<file path="config.mk">
export PLATFORM = ihp-sg13g2
export DESIGN_NAME = vfd_speed_ramp_ctrl
export DESIGN_NICKNAME = d
export VERILOG_FILES = /design/src/rtl/vfd_speed_ramp_ctrl.sv
export SDC_FILE = /design/constraint.sdc
export NUM_CORES = 1
export LEC_CHECK = 0
export CORE_AREA = 30 30 139 142
export DETAILED_ROUTE_END_ITERATION = 7
export DIE_AREA = 0 0 169 172
export DONT_BUFFER_PORTS = 1
export GPL_TIMING_DRIVEN = 0
export HOLD_SLACK_MARGIN = 0.1
export PLACE_DENSITY_LB_ADDON = 0.15
export RECOVER_POWER = 100
export SYNTH_ARGS = -nofsm -noshare
export SYNTH_HDL_FRONTEND = slang
export SYNTH_SLANG_ARGS = --single-unit
export TNS_END_PERCENT = 100
</file>
<file path="constraint.sdc">
create_clock -name clk_in -period 2.5 [get_ports clk_in]
set_clock_uncertainty 0.2 [all_clocks]
set_input_delay 0.375 -clock clk_in [delete_from_list [all_inputs] [get_ports clk_in]]
set_output_delay 0.375 -clock clk_in [all_outputs]
set_load 0.01 [all_outputs]
</file>
<file path="src/rtl/vfd_speed_ramp_ctrl.sv">
// vfd_speed_ramp_ctrl: slews the VFD drive-clock divider reload between a
// stop speed (DIV_MAX) and a clamped target. It also sequences start, stop
// and reversal so that clk_out never jumps in frequency and always parks low.
// Ports:
//   clk_in, reset (async, active-high)
//   run, dir_in, target_div, ramp_period       -> command inputs
//   clk_out, tick, dir_out, cur_div, state, at_speed -> registered outputs
module vfd_speed_ramp_ctrl #(
  parameter int DIV_W   = 13,
  parameter int DIV_MIN = 294,
  parameter int DIV_MAX = 4095,
  parameter int RAMP_W  = 16
) (
  input  logic              clk_in,
  input  logic              reset,
  input  logic              run,
  input  logic              dir_in,
  input  logic [DIV_W-1:0]  target_div,
  input  logic [RAMP_W-1:0] ramp_period,
  output logic              clk_out,
  output logic              tick,
  output logic              dir_out,
  output logic [DIV_W-1:0]  cur_div,
  output logic [1:0]        state,
  output logic              at_speed
);

  typedef enum logic [1:0] {
    S_IDLE  = 2'd0,
    S_SLEW  = 2'd1,
    S_RUN   = 2'd2,
    S_DECEL = 2'd3
  } state_t;

  localparam logic [DIV_W-1:0] L_MIN = DIV_W'(DIV_MIN);
  localparam logic [DIV_W-1:0] L_MAX = DIV_W'(DIV_MAX);
  localparam logic [DIV_W-1:0] L_ONE = DIV_W'(1);

  state_t              r_state;
  logic                r_clk_out;
  logic                r_tick;
  logic                r_dir;
  logic                r_at_speed;
  logic [DIV_W-1:0]    r_cur_div;
  logic [DIV_W-1:0]    r_div_cnt;
  logic [RAMP_W-1:0]   r_ramp_cnt;

  logic [DIV_W-1:0]    w_tgt;
  logic                w_active;
  logic                w_step;
  logic                w_toggle;
  logic                w_stop;

  always_comb begin
    w_tgt = target_div;
    if (target_div < L_MIN)
      w_tgt = L_MIN;
    else if (target_div > L_MAX)
      w_tgt = L_MAX;
    w_active = (r_state != S_IDLE);
    // >= tolerates ramp_period being lowered under the running count
    w_step   = w_active && (r_ramp_cnt >= ramp_period);
    // >= absorbs cur_div shrinking below the running count
    w_toggle = w_active && (r_div_cnt >= r_cur_div);
    w_stop   = !run || (dir_in != r_dir);
  end

  always_ff @(posedge clk_in or posedge reset) begin
    if (reset) begin
      r_state    <= S_IDLE;
      r_clk_out  <= 1'b0;
      r_tick     <= 1'b0;
      r_dir      <= 1'b0;
      r_at_speed <= 1'b0;
      r_cur_div  <= L_MAX;
      r_div_cnt  <= '0;
      r_ramp_cnt <= '0;
    end else begin
      r_tick <= 1'b0;
      if (w_active) begin
        if (w_step)
          r_ramp_cnt <= '0;
        else
          r_ramp_cnt <= r_ramp_cnt + 1'b1;
        if (w_toggle) begin
          r_div_cnt <= '0;
          r_clk_out <= ~r_clk_out;
          r_tick    <= 1'b1;
        end else begin
          r_div_cnt <= r_div_cnt + L_ONE;
        end
      end
      unique case (r_state)
        S_IDLE: begin
          r_ramp_cnt <= '0;
          r_div_cnt  <= '0;
          r_clk_out  <= 1'b0;
          r_cur_div  <= L_MAX;
          if (run) begin
            r_state <= S_SLEW;
            r_dir   <= dir_in;
          end
        end
        S_SLEW: begin
          if (w_stop) begin
            r_state <= S_DECEL;
          end else if (w_step && (r_cur_div != w_tgt)) begin
            if (r_cur_div > w_tgt)
              r_cur_div <= r_cur_div - L_ONE;
            else
              r_cur_div <= r_cur_div + L_ONE;
          end else if (r_cur_div == w_tgt) begin
            r_state    <= S_RUN;
            r_at_speed <= 1'b1;
          end
        end
        S_RUN: begin
          if (w_stop) begin
            r_state    <= S_DECEL;
            r_at_speed <= 1'b0;
          end else if (w_tgt != r_cur_div) begin
            r_state    <= S_SLEW;
            r_at_speed <= 1'b0;
          end
        end
        S_DECEL: begin
          if (run && (dir_in == r_dir)) begin
            r_state <= S_SLEW;
          end else begin
            if (w_step && (r_cur_div != L_MAX))
              r_cur_div <= r_cur_div + L_ONE;
            // park only on a falling toggle at stop speed
            if ((r_cur_div == L_MAX) && w_toggle && r_clk_out) begin
              r_state    <= S_IDLE;
              r_div_cnt  <= '0;
              r_ramp_cnt <= '0;
            end
          end
        end
      endcase
    end
  end

  assign clk_out  = r_clk_out;
  assign tick     = r_tick;
  assign dir_out  = r_dir;
  assign cur_div  = r_cur_div;
  assign state    = r_state;
  assign at_speed = r_at_speed;

endmodule

</file>
# Yosys cells after proc, flatten, opt, wreduce, memory -nomap -nowiden
# Cells that the tools add are included.
dict set report word_totals {
  reg_bits 48
  latchBits 0
  ramBits 0
  romBits 0
  in_bits 33
  out_inout_bits 19
  elab_cells 97
  memories 0
}
dict set report classes {
  addsub 4
  mul 0
  n_div 0
  order_cmp 5
  n_eq_ne 21
  shifts 0
  muxes 38
  n_bitwise 1
  n_reduce_logical 20
}
# operator count
set op_table {}
lappend op_table {{2-to-1 mux 13 bit} 11}
lappend op_table {{2-to-1 mux 16 bit} 4}
lappend op_table {{one-hot mux 13 bit (3 select lines)} 1}
lappend op_table {{one-hot mux 16 bit (2 select lines)} 1}
lappend op_table {{adder 13 x 1 -> 13 bit, second input constant} 2}
lappend op_table {{!= test 13 bit} 2}
lappend op_table {{one-hot mux 13 bit (2 select lines)} 1}
lappend op_table {{adder 16 x 1 -> 16 bit, second input constant} 1}
lappend op_table {{greater-or-equal comparator 16 bit} 1}
lappend op_table {{2-to-1 mux 2 bit} 8}
lappend op_table {{AND reduction 5 bit} 3}
lappend op_table {{!= test 2 bit, second input constant} 7}
lappend op_table {{equality test 13 x 12 -> 1 bit, second input constant} 1}
lappend op_table {{equality test 13 bit} 1}
lappend op_table {{greater-or-equal comparator 13 bit} 1}
lappend op_table {{> comparator 13 x 12 -> 1 bit, second input constant} 1}
lappend op_table {{> comparator 13 bit} 1}
lappend op_table {{< comparator 13 x 9 -> 1 bit, second input constant} 1}
lappend op_table {{!= test 13 x 12 -> 1 bit, second input constant} 1}
lappend op_table {{subtractor 13 x 1 -> 13 bit, second input constant} 1}
lappend op_table {{!= test 3 bit, second input constant} 4}
lappend op_table {{2-to-1 mux 1 bit} 10}
lappend op_table {{one-hot mux 2 bit (4 select lines)} 1}
lappend op_table {{nonzero test 2 bit} 4}
lappend op_table {{12 further kinds} 20}

# Logic depth before layout (Yosys ltp)
# Gate-level depths: netlist of the first run.
dict set report logic_depth {
  ltp_word 8
  mapped_depth 13
  ltp_nobuf 9
}

# Least setup slack after synthesis of the first run
# Ideal clock, no wire load.
dict set report synth_timing {
  path_kind {input to register}
  from {input target_div[11]}
  to {register r_cur_div[5] (netlist: cur_div[5])}
  setup_time_ns 0.127
  t_arrival_ns 1.883
  required_time_ns 2.173
  path_slack_ns 0.289
  stages 12
  path_buffers 3
  cell_sequence {buf_8 > nor4_2 > o21ai_1 > nor4_2 > nand4_1 > nor4_2 > o21ai_1 > buf_4 > buf_8 > a221oi_1 > nand3b_1 > nand3_1}
}
dict set report synth_via {
  elab_chain_cells 8
  word_cells_on_any_way 13
  cone_classes {order compare: 3; eq/ne: 2; mux: 6; reduce/logical: 2}
}
# item line_no
set synth_rtl {}
lappend synth_rtl {{start: declaration} 18} ;# input logic [DIV_W-1:0] target_div,
lappend synth_rtl {{> comparator 13 x 12 -> 1 bit} 58} ;# else if (target_div > L_MAX)
lappend synth_rtl {{2-to-1 mux 13 bit} 58}
lappend synth_rtl {{2-to-1 mux 13 bit (*)} 56} ;# if (target_div < L_MIN)
lappend synth_rtl {{> comparator 13 bit} 108} ;# if (r_cur_div > w_tgt)
lappend synth_rtl {{2-to-1 mux 13 bit} 108}
lappend synth_rtl {{2-to-1 mux 13 bit} 107} ;# end else if (w_step && (r_cur_div != w_tgt)) begin
lappend synth_rtl {{2-to-1 mux 13 bit} 105} ;# if (w_stop) begin
lappend synth_rtl {{one-hot mux 13 bit (3 select lines)} 93} ;# unique case (r_state)
lappend synth_rtl {{end signal: assignment} 109} ;# r_cur_div <= r_cur_div - L_ONE;
lappend synth_rtl {{end signal: assignment} 111} ;# r_cur_div <= r_cur_div + L_ONE;
lappend synth_rtl {{end signal: assignment} 131} ;# r_cur_div <= r_cur_div + L_ONE;
lappend synth_rtl {{end: declaration} 44} ;# logic [DIV_W-1:0] r_cur_div;
# Mark *: on every way between the ends. The rest lies on a longest branch, timed or not. The select of a mux whose other input is x is not followed.
# A chain may end at the register's enable or synchronous reset.

# Final worst setup path of the first run
dict set report layout_timing {
  from {register r_cur_div[5] (netlist: cur_div[5])}
  to {register r_cur_div[3] (netlist: cur_div[3])}
}
dict set report layout_via {
  elab_chain_cells 5
  word_cells_on_any_way 12
  cone_classes {order compare: 1; eq/ne: 4; mux: 4; reduce/logical: 3}
}
# item line_no
set layout_rtl {}
lappend layout_rtl {{> comparator 13 bit} 108}
lappend layout_rtl {{2-to-1 mux 13 bit} 108}
lappend layout_rtl {{2-to-1 mux 13 bit} 107}
lappend layout_rtl {{2-to-1 mux 13 bit} 105}
lappend layout_rtl {{one-hot mux 13 bit (3 select lines)} 93}
# Parallel ways exist; a longest one is shown, timed or not. The select of a mux whose other input is x is not followed.

==> impl_metrics.toml, run 1 <==
[outcome]
result_of_the_run = "finished clean"

[critical_path]
critical_path_peak_fanout = 8
crit_path_end_kind = "flop"
worst_ep_required_time_ns = 2.41
worstPathArrival_ns = 2.33
timing.critical_path.from_type = "flop"
criticalPathCategory = "flop to flop"

[worst_hold_path]
worst_hold_path_type = "flop to flop"

[route]
metal2_length_um = 8750
remaining_drc_errors = 0
detailed_router_iteration_count_before_antenna_repair = 4
wl_metal3_um = 7860
dr_total_vias = 4568
max_layer_used = "Metal5"
metal4_length_um = 1710
ant_nets = 0
wirelength_routed_um = 18400
drt-vias-per-instance = 7.13
wl_per_cell_um = 28.7
drtIter0Drc = 334

[floorplan]
num_tap_cells = 0
design.die.area_um2 = 29100
num_io_pins = 52
chipWidth_um = 169
core-area_um2 = 11900
site_rows = 29
initial_core_util_pct = 63.7
die_ht_um = 172

[synth]
ys_ff_latch = 48
post_synth_inst_count = 581
synth_cell_types = 32
commonest_register_cell_after_synthesis = "dfrbpq_1"
synth.yosys.warnings = 1
synthesis.nets = 614
seq_area_frac_synth_pct = 31.1
synthesis.area_per_instance_um2 = 13.0
synth.cell_area_um2 = 7570

[clocking]
worst_setup_hold_path_clk_slew_ns = 0.05
clkSinkCount = 48
tritoncts = "built"
numCtsBuffers = 9
clock-root-buffer = "buf_4"
clkLatencyLatePin_ns = 0.24
cts_buffer_depth = 2
cts_htree_levels = 3

[power]
netSwitchingFraction_pct = 31.8
p_int_mw = 1.74
worst_ir_drop_vdd_v = 0.00557
combinationalPowerShare_pct = 35.1
power.switching_uw = 812
power.total_mw = 2.56
clockPowerShare_pct = 12.1
leakage_nw = 262
sequential_fraction_of_design_power_pct = 52.7
p_per_cell_area_nw_per_um2 = 314

[cells_and_area]
finalCoreUtilization_pct = 68.6
ant_diodes = 0
syn2layout_area_growth_pct = 7.67
post-route-cell-area_um2 = 8150
drive_gt1_share_pct = 9.36
fin_nets = 676

[sta]
final-hold-violation-count = 0
drv_fanout = 0
relSlewSlack_pct = 86.2
post-route-period-util_pct = 96.7
setup_viol_count_final = 0
final_max_slew_viols = 0
rsz0062_at_grt = "yes"
finalHoldWorstSlack_ns = 0.100
clock.fmax_ghz = 0.414
period_needed_ns = 2.42
timing_worst_slew_pin_value_ns = 0.346

[place]
place.detailed.hpwl_um = 14500
globalplace.congestion = 0.526
io_buffers = 0
placed_area_um2 = 7820

[global_route]
grt-ovfl-total = 0
grt_pass1_vias = 4268
grt_max_degree = 10
track_usage_pct = 8.40
grt_pass1_wl_um = 27900
number_of_antenna_violations_at_the_first_check_in_global_routing = 0

[flow_run]
cap_viol_max_count = 0
cell families (layout without fill, tap and decap cells):
family	after synthesis	in the layout	share of synthesized area [%]
compound gates	143	143	20.3
xor+xnor	32	32	6.14
buf+inv	81	141	8.72
flops	48	48	31.1
mux	2	2	0.479
simple gates	275	275	33.3
state kept, by name, indices dropped and copies added, names as in the netlist:
register / flops
r_ramp_cnt: 16
cur_div: 13
r_div_cnt: 13
state: 2
at_speed: 1
clk_out: 1
dir_out: 1
tick: 1
metal layers:
metal | global-route usage [%] | vias to the layer above
Metal2 | 21.6 | 2092
Metal1 | - | 2194
Metal3 | 12.3 | 270
Metal5 | 0 | -
Metal4 | 0.978 | 12
synth_stat cells (all sizes together), types with 16 or more instances:
cell    instances  area [um2]
dfrbpq         48        2350
a221oi         24         348
buf            44         459
o21ai          52         472
inv            37         201
and2           16         145
a22oi          16         174
nor2           71         515
a21o           22         279
xnor2          25         363
or2            18         163
nand3          28         254
a21oi          29         263
nand2          55         403
critical path, stage by stage, from the launching register on:
cell and delay, ns:
dfrbpq_1 0.17, buf_1 0.08, buf_1 0.17, or2_1 0.14, a21o_1 0.13, a221oi_1 0.20, and4_1 0.23, nor2_1 0.12
a21oi_1 0.13, buf_2 0.12, buf_1 0.18, nand4_1 0.21, a21o_1 0.16, nand3_1 0.04
final cells by class:
type	count	area, um2
plain buffers	44	459
fillers	659	3740
inverters	37	205
flip-flops and latches	48	2350
clock buffers	9	131
multi-input cells	452	4570
repair buffers	51	435
worst paths after layout:
path | startpoint | cells after the start | to | slack [ns]
max | cur_div[5] | 13 | cur_div[3] | 0.08
min | r_ramp_cnt[0] | 1 | r_ramp_cnt[0] | 0.10
max reg2reg | cur_div[5] | 13 | cur_div[3] | 0.08
min reg2reg | r_ramp_cnt[0] | 1 | r_ramp_cnt[0] | 0.10
max in group asynchronous | reset | 4 | r_ramp_cnt[4] | 1.28
min in group asynchronous | reset | 2 | tick | 0.25
power by group through the flow:
stage | sequential (mW) | clock (mW) | combinational (mW)
2_1_floorplan | 1.34 | 0 | 0.619
3_3_place_gp | 1.36 | 0 | 0.762
3_5_place_dp | 1.36 | 0 | 0.839
4_1_cts | 1.35 | 0.315 | 0.852
5_1_grt | 1.36 | 0.344 | 0.978
6_report | 1.35 | 0.310 | 0.898
cell usage in the layout (no fill, tap or decap), types with 11 or more instances in the layout:
cell type,synthesis,final
a21o_1,22,22
a21oi_1,29,29
a221oi_1,24,24
a22oi_1,16,16
and2_1,16,16
buf_1,23,57
buf_2,9,20
buf_4,8,22
dfrbpq_1,48,48
inv_1,37,35
nand2_1,54,53
nand2b_1,11,11
nand3_1,28,28
nand4_1,13,13
nor2_1,71,71
nor3_1,12,11
o21ai_1,52,52
or2_1,18,18
xnor2_1,25,25
through the flow:
stage | worst slack, ns | setup TNS, ns | instances
2_1_floorplan | 0.289 | 0 | 581
3_5_place_dp | -0.467 | -5.01 | 615
4_1_cts | 0.00542 | 0 | 630
6_report | 0.0817 | 0 | 641
3_3_place_gp | -0.0289 | -0.0502 | 581
5_1_grt | -0.00617 | -0.0106 | 641
repair_timing:
item                                    CTS  global route
pin swaps                                 3            11
endpoints found under the setup margin   19            20
hold endpoints to repair                  1             0
resized for setup                         2            21
hold buffers                              1             0
setup buffers                             5            11
Power figures use the tool's default switching activity.
==> run 2: changes to the inputs <==
Settings changed: ABC_AREA from default to 1, CORE_AREA 30 30 139 142 to 30 30 135 138, DIE_AREA 0 0 169 172 to 0 0 165 168.
==> run 2 against run 1 <==
Net effect: final cell count is 5.6% lower; die area decreased by 4.6%; total power increased by 23%; non-clock buffer count shrank 54; count of clock-buffer cells in the layout unchanged; sequential power increased by 4%; worst hold slack better by 0.0059 ns; wire length down 27%; core utilization fell by 3.9 points; combinational power increased by 59%; critical endpoint is now cur_div[10]; largest cell class unchanged.
==> impl_metrics.toml, run 2 <==
[clocking]
clkSinkCount = 48
cts_htree_levels = 3
numCtsBuffers = 9
clkLatencyLatePin_ns = 0.24
cts_buffer_depth = 2
tritoncts = "built"
clock-root-buffer = "buf_4"
worst_setup_hold_path_clk_slew_ns = 0.05

[synth]
netlist.top_cell.by_area = "dfrbpq_1"
seq_area_frac_synth_pct = 34.2
synth.cell_area_um2 = 6870
synthesis.nets = 608
commonest_register_cell_after_synthesis = "dfrbpq_1"
post_synth_inst_count = 575
synth.yosys.warnings = 1
synth_area_leaders = "dfrbpq_1 34%, nand2_1 13%, nor2_1 9.2%"
ys_ff_latch = 48
synth_cell_types = 27
synthesis.area_per_instance_um2 = 11.9
synth_common_cells = "123 x nand2_1, 89 x inv_1, 87 x nor2_1"
synthDominantCellAreaShare_pct = 34.2
post-synth-top-count-cell = "nand2_1"

[sta]
setup_viol_count_final = 0
totalNegativeSetupSlack_ns = 0
finalHoldWorstSlack_ns = 0.106
timing_worst_slew_pin_value_ns = 0.266
clock.fmax_ghz = 0.425
post-route-period-util_pct = 94.2
period_needed_ns = 2.35
final-hold-violation-count = 0
rsz0062_at_grt = "no"
final_max_slew_viols = 0
drv_fanout = 0
relSlewSlack_pct = 89.4
timing.final.ws_setup_ns = 0.146

[global_route]
grt-ovfl-total = 0
track_usage_pct = 6.52
grt_pass1_vias = 3354
grt_pass1_wl_um = 20600
grt_max_degree = 9
number_of_antenna_violations_at_the_first_check_in_global_routing = 0

[cells_and_area]
ant_diodes = 0
syn2layout_area_growth_pct = 4.23
regArea_um2 = 2350
drive_gt1_share_pct = 11.2
layout.cells.most_common = "nand2_1"
top_register = "r_ramp_cnt"
largest_register_ffs = 16
fin_nets = 640
mostFrequentLayoutCells = "123 x nand2_1, 89 x inv_1, 88 x nor2_1"
multi_input_gate_area_in_the_final_layout_um2 = 3640
final.fill_count = 611

[route]
wl_per_cell_um = 22.1
dr_total_vias = 3518
detailed_router_iteration_count_before_antenna_repair = 4
ant_nets = 0
drtIter0Drc = 232
drt-vias-per-instance = 5.81
wirelength_routed_um = 13400
remaining_drc_errors = 0

[floorplan]
design.die.area_um2 = 27700
site_rows = 28
num_tap_cells = 0
core-area_um2 = 11100
chipWidth_um = 165
initial_core_util_pct = 62.0
die_ht_um = 168
num_io_pins = 52

[flow_run]
cap_viol_max_count = 0

[critical_path]
worst_ep_required_time_ns = 2.41
critical_path.slowest_cell = "dfrbpq_1"
timing.critical_path.from_type = "flop"
slowest_delay_ns = 0.21
crit_buf_inv = 10
critical_path_peak_fanout = 8
criticalPathCategory = "flop to flop"
worstPathArrival_ns = 2.27
ff2ff_setup_slack_ns = 0.15
path_delay_family = "simple AND/OR/NAND/NOR gates"
crit_path_end_kind = "flop"

[outcome]
result_of_the_run = "finished clean"

[place]
place.detailed.hpwl_um = 10700
globalplace.congestion = 0.507
dp_worst_setup_slack_ns = -0.0481
io_buffers = 0

[worst_hold_path]
worst_hold_path_type = "flop to flop"

[power]
leakage_nw = 271
worst_ir_drop_vdd_v = 0.00758
power.total_mw = 3.15
p_per_cell_area_nw_per_um2 = 440
[run 2: layout make-up]
cell class | instances | area share [%]
buffer | 20 | 3.98
clock buffer | 9 | 1.83
inverter | 97 | 7.58
timing repair buffer | 21 | 2.92
sequential | 48 | 32.9
multi-input combinational | 410 | 50.8
[run 2: logic make-up after synthesis]
group                  after synthesis  share of synthesized area (%)
AO/OA/AOI/OAI                       63                           8.76
XOR/XNOR                            21                           4.44
buffers and inverters              117                           12.7
flip-flops                          48                           34.2
AND/OR/NAND/NOR                    326                           39.8
[run 2: repair_timing]
item                       CTS  global route
resized for setup            0             6
setup endpoints to repair    0            20
hold buffers                 5             0
hold endpoints to repair     3             0
setup buffers                0             1
[run 2: stage by stage]
stage	area (um2)	cells	utilization, %
final	7160	605	64.6
after detailed placement	6980	590	63.0
after global placement	6870	575	62.0
after CTS	7190	604	64.9
after global routing	7160	605	64.6
after floorplan	6870	575	-
[run 2: metal layers]
metal / vias up / global-route usage, % / wire length, um
Metal1: 1887 / - / -
Metal2: 1541 / 16.5 / 7280
Metal3: 88 / 10.2 / 5700
Metal4: 2 / 0.0805 / 376
Metal5: - / 0 / 2
[run 2: final timing paths]
check                      cells after the start           end         start
max                                           25   cur_div[10]    cur_div[1]
min                                            1  r_div_cnt[0]  r_div_cnt[0]
max reg2reg                                   25   cur_div[10]    cur_div[1]
min reg2reg                                    1  r_div_cnt[0]  r_div_cnt[0]
max in group asynchronous                      3  r_div_cnt[2]         reset
min in group asynchronous                      1    cur_div[7]         reset
[run 2: power by group]
part	internal [mW]	switching (mW)	total, mW
clock	0.133	0.172	0.305
sequential	1.31	0.103	1.41
combinational	0.558	0.873	1.43
==> run 3: changes to the inputs <==
Settings changed: ABC_AREA 1 to default, CORE_AREA 30 30 135 138 to 30 30 139 142, DIE_AREA 0 0 165 168 to 0 0 169 172, PLACE_DENSITY from default to 0.88, PLACE_DENSITY_LB_ADDON 0.15 to default.
==> run 3 against run 2 <==
Net effect: sequential cell count is the same; sequential share of layout area shrank 4.0 points; combinational power shrank 39%; worst setup slack lost 0.067 ns; non-clock buffer count grew 56; critical endpoint is now cur_div[5]; largest power group is now sequential cells.
==> impl_metrics.toml, run 3 (same netlist as run 1, synthesis figures left out) <==
[place]
globalplace.congestion = 0.525
dpl.cell_count = 615
dp_worst_setup_slack_ns = -0.488
io_buffers = 0
place.detailed.hpwl_um = 14100

[critical_path]
ff2ff_setup_slack_ns = 0.10
critical_path_peak_fanout = 8
worstPathArrival_ns = 2.33
crit_path_cell_trace = "buf_2, or4_1, nand2b_1, buf_2, o21ai_1, and3_1, buf_1, o21ai_1, buf_4, buf_2, buf_8, buf_2, a221oi_1, nand3b_1, nand3_1"
timing.critical_path.from_type = "primary input"
slowest_delay_ns = 0.24
crit_path_end_kind = "flop"
critical_path.slowest_cell = "or4_1"
path_delay_family = "buffers and inverters"
worst_ep_required_time_ns = 2.40
criticalPathCategory = "primary input to flop"
crit_buf_inv = 7
worst_path_most_repeated_cell = "buf_2"

[sta]
final-hold-violation-count = 0
setup_viol_count_final = 0
relSlewSlack_pct = 87.2
timing.final.ws_setup_ns = 0.0791
final_max_slew_viols = 0
timing_worst_slew_pin_value_ns = 0.320
period_needed_ns = 2.42
finalHoldWorstSlack_ns = 0.102
drv_fanout = 0
clock.fmax_ghz = 0.413
rsz0062_at_grt = "no"
post-route-period-util_pct = 96.8
totalNegativeSetupSlack_ns = 0

[cells_and_area]
top_register = "r_ramp_cnt"
ant_diodes = 0
finish.cell_count_without_fillers = 643
fin_nets = 678
largest_register_ffs = 16
mostFrequentLayoutCells = "71 x nor2_1, 64 x buf_1, 53 x nand2_1"
syn2layout_area_growth_pct = 7.69
drive_gt1_share_pct = 8.86
final.fill_count = 585
layout.cells.most_common = "nor2_1"

[global_route]
track_usage_pct = 8.16
number_of_antenna_violations_at_the_first_check_in_global_routing = 0
grt-ovfl-total = 0
grt_max_degree = 10
grt_pass1_vias = 4242
grt_pass1_wl_um = 27700

[power]
power.switching_uw = 791
p_per_cell_area_nw_per_um2 = 309
worst_ir_drop_vdd_v = 0.00412
power.total_mw = 2.52
netSwitchingFraction_pct = 31.3
leakage_nw = 277
sequential_fraction_of_design_power_pct = 53.4
combinationalPowerShare_pct = 34.7
p_int_mw = 1.73
clockPowerShare_pct = 11.8

[clocking]
clkLatencyLatePin_ns = 0.23
cts_htree_levels = 3
worst_setup_hold_path_clk_slew_ns = 0.05
clkSinkCount = 48
tritoncts = "built"
numCtsBuffers = 9
clock-root-buffer = "buf_4"
cts_buffer_depth = 2

[flow_run]
cap_viol_max_count = 0

[floorplan]
chipWidth_um = 169
site_rows = 29
num_io_pins = 52
die_ht_um = 172
initial_core_util_pct = 63.7
design.die.area_um2 = 29100
core-area_um2 = 11900
num_tap_cells = 0

[route]
metal4_length_um = 1800
drtIter0Drc = 467
wl_metal3_um = 7300
ant_nets = 0
drt-vias-per-instance = 7.07
remaining_drc_errors = 0
dr_total_vias = 4549
wl_per_cell_um = 27.5
detailed_router_iteration_count_before_antenna_repair = 5
wirelength_routed_um = 17700
metal2_length_um = 8510

[outcome]
result_of_the_run = "finished clean"

[worst_hold_path]
worst_hold_path_type = "flop to flop"
-- run 3: changes by cell type in the layout (fill, tap and decap cells not counted), moves of 11 or more --
cell,change
nor2_1,-17
a221oi_1,+24
inv_1,-55
o21ai_1,+34
nand2_1,-70
buf_1,+40
nor2_2,-16
buf_2,+15
nor3_1,-11
a21o_1,+21
or2_1,+18
and2_1,+15
-- run 3: worst register-to-register path, stage by stage, from the launching register on --
cell      delay [ns]
dfrbpq_1        0.17
buf_1           0.09
buf_1           0.17
or2_1           0.14
a21o_1          0.13
a221oi_1        0.20
a221oi_1        0.16
o21ai_1         0.15
buf_4           0.13
buf_2           0.14
buf_1           0.14
buf_2           0.16
a21oi_1         0.09
a221oi_1        0.15
o21ai_1         0.07
-- run 3: worst paths after layout --
check,cells after the start,start,end
setup / recovery,15,target_div[12],cur_div[5]
hold / removal,1,r_ramp_cnt[0],r_ramp_cnt[0]
setup reg to reg,14,cur_div[5],cur_div[2]
hold reg to reg,1,r_ramp_cnt[0],r_ramp_cnt[0]
max in group asynchronous,4,reset,r_div_cnt[3]
min in group asynchronous,2,reset,cur_div[8]
-- run 3: what timing repair did --
item / 4_1_cts / 5_1_grt
pin swaps: 6 / 12
hold endpoints to repair: 1 / 0
setup buffers: 8 / 10
hold buffers: 1 / 0
gates resized for setup: 2 / 21
endpoints found under the setup margin: 20 / 18
-- run 3: per-layer routing --
metal,part of all wire [%],track usage (%)
Metal5,0.35,0
Metal4,10,0.584
Metal2,48,21.9
Metal3,41,11.5
-- run 3: through the flow --
| stage | utilization, % | instance area, um2 |
|---|---|---|
| after floorplan | - | 7570 |
| after global placement | 63.7 | 7570 |
| after detailed placement | 65.7 | 7820 |
| after CTS | 67.5 | 8030 |
| after global routing | 68.6 | 8150 |
| final | 68.6 | 8150 |
-- run 3: area by class of cell --
type / instances / area [um2] / share of cell area, %
Inverter: 37 / 210 / 2.58
Clock buffer: 9 / 131 / 1.60
Multi-Input combinational cell: 452 / 4580 / 56.1
Sequential cell: 48 / 2350 / 28.8
Timing Repair Buffer: 53 / 434 / 5.32
Buffer: 44 / 450 / 5.52
-- run 3: power by group through the flow --
stage	combinational (mW)	sequential (mW)	clock, mW
after detailed placement	0.825	1.36	0
after global placement	0.753	1.36	0
after global routing	0.951	1.36	0.326
after CTS	0.838	1.35	0.306
final	0.876	1.35	0.298
after floorplan	0.619	1.34	0
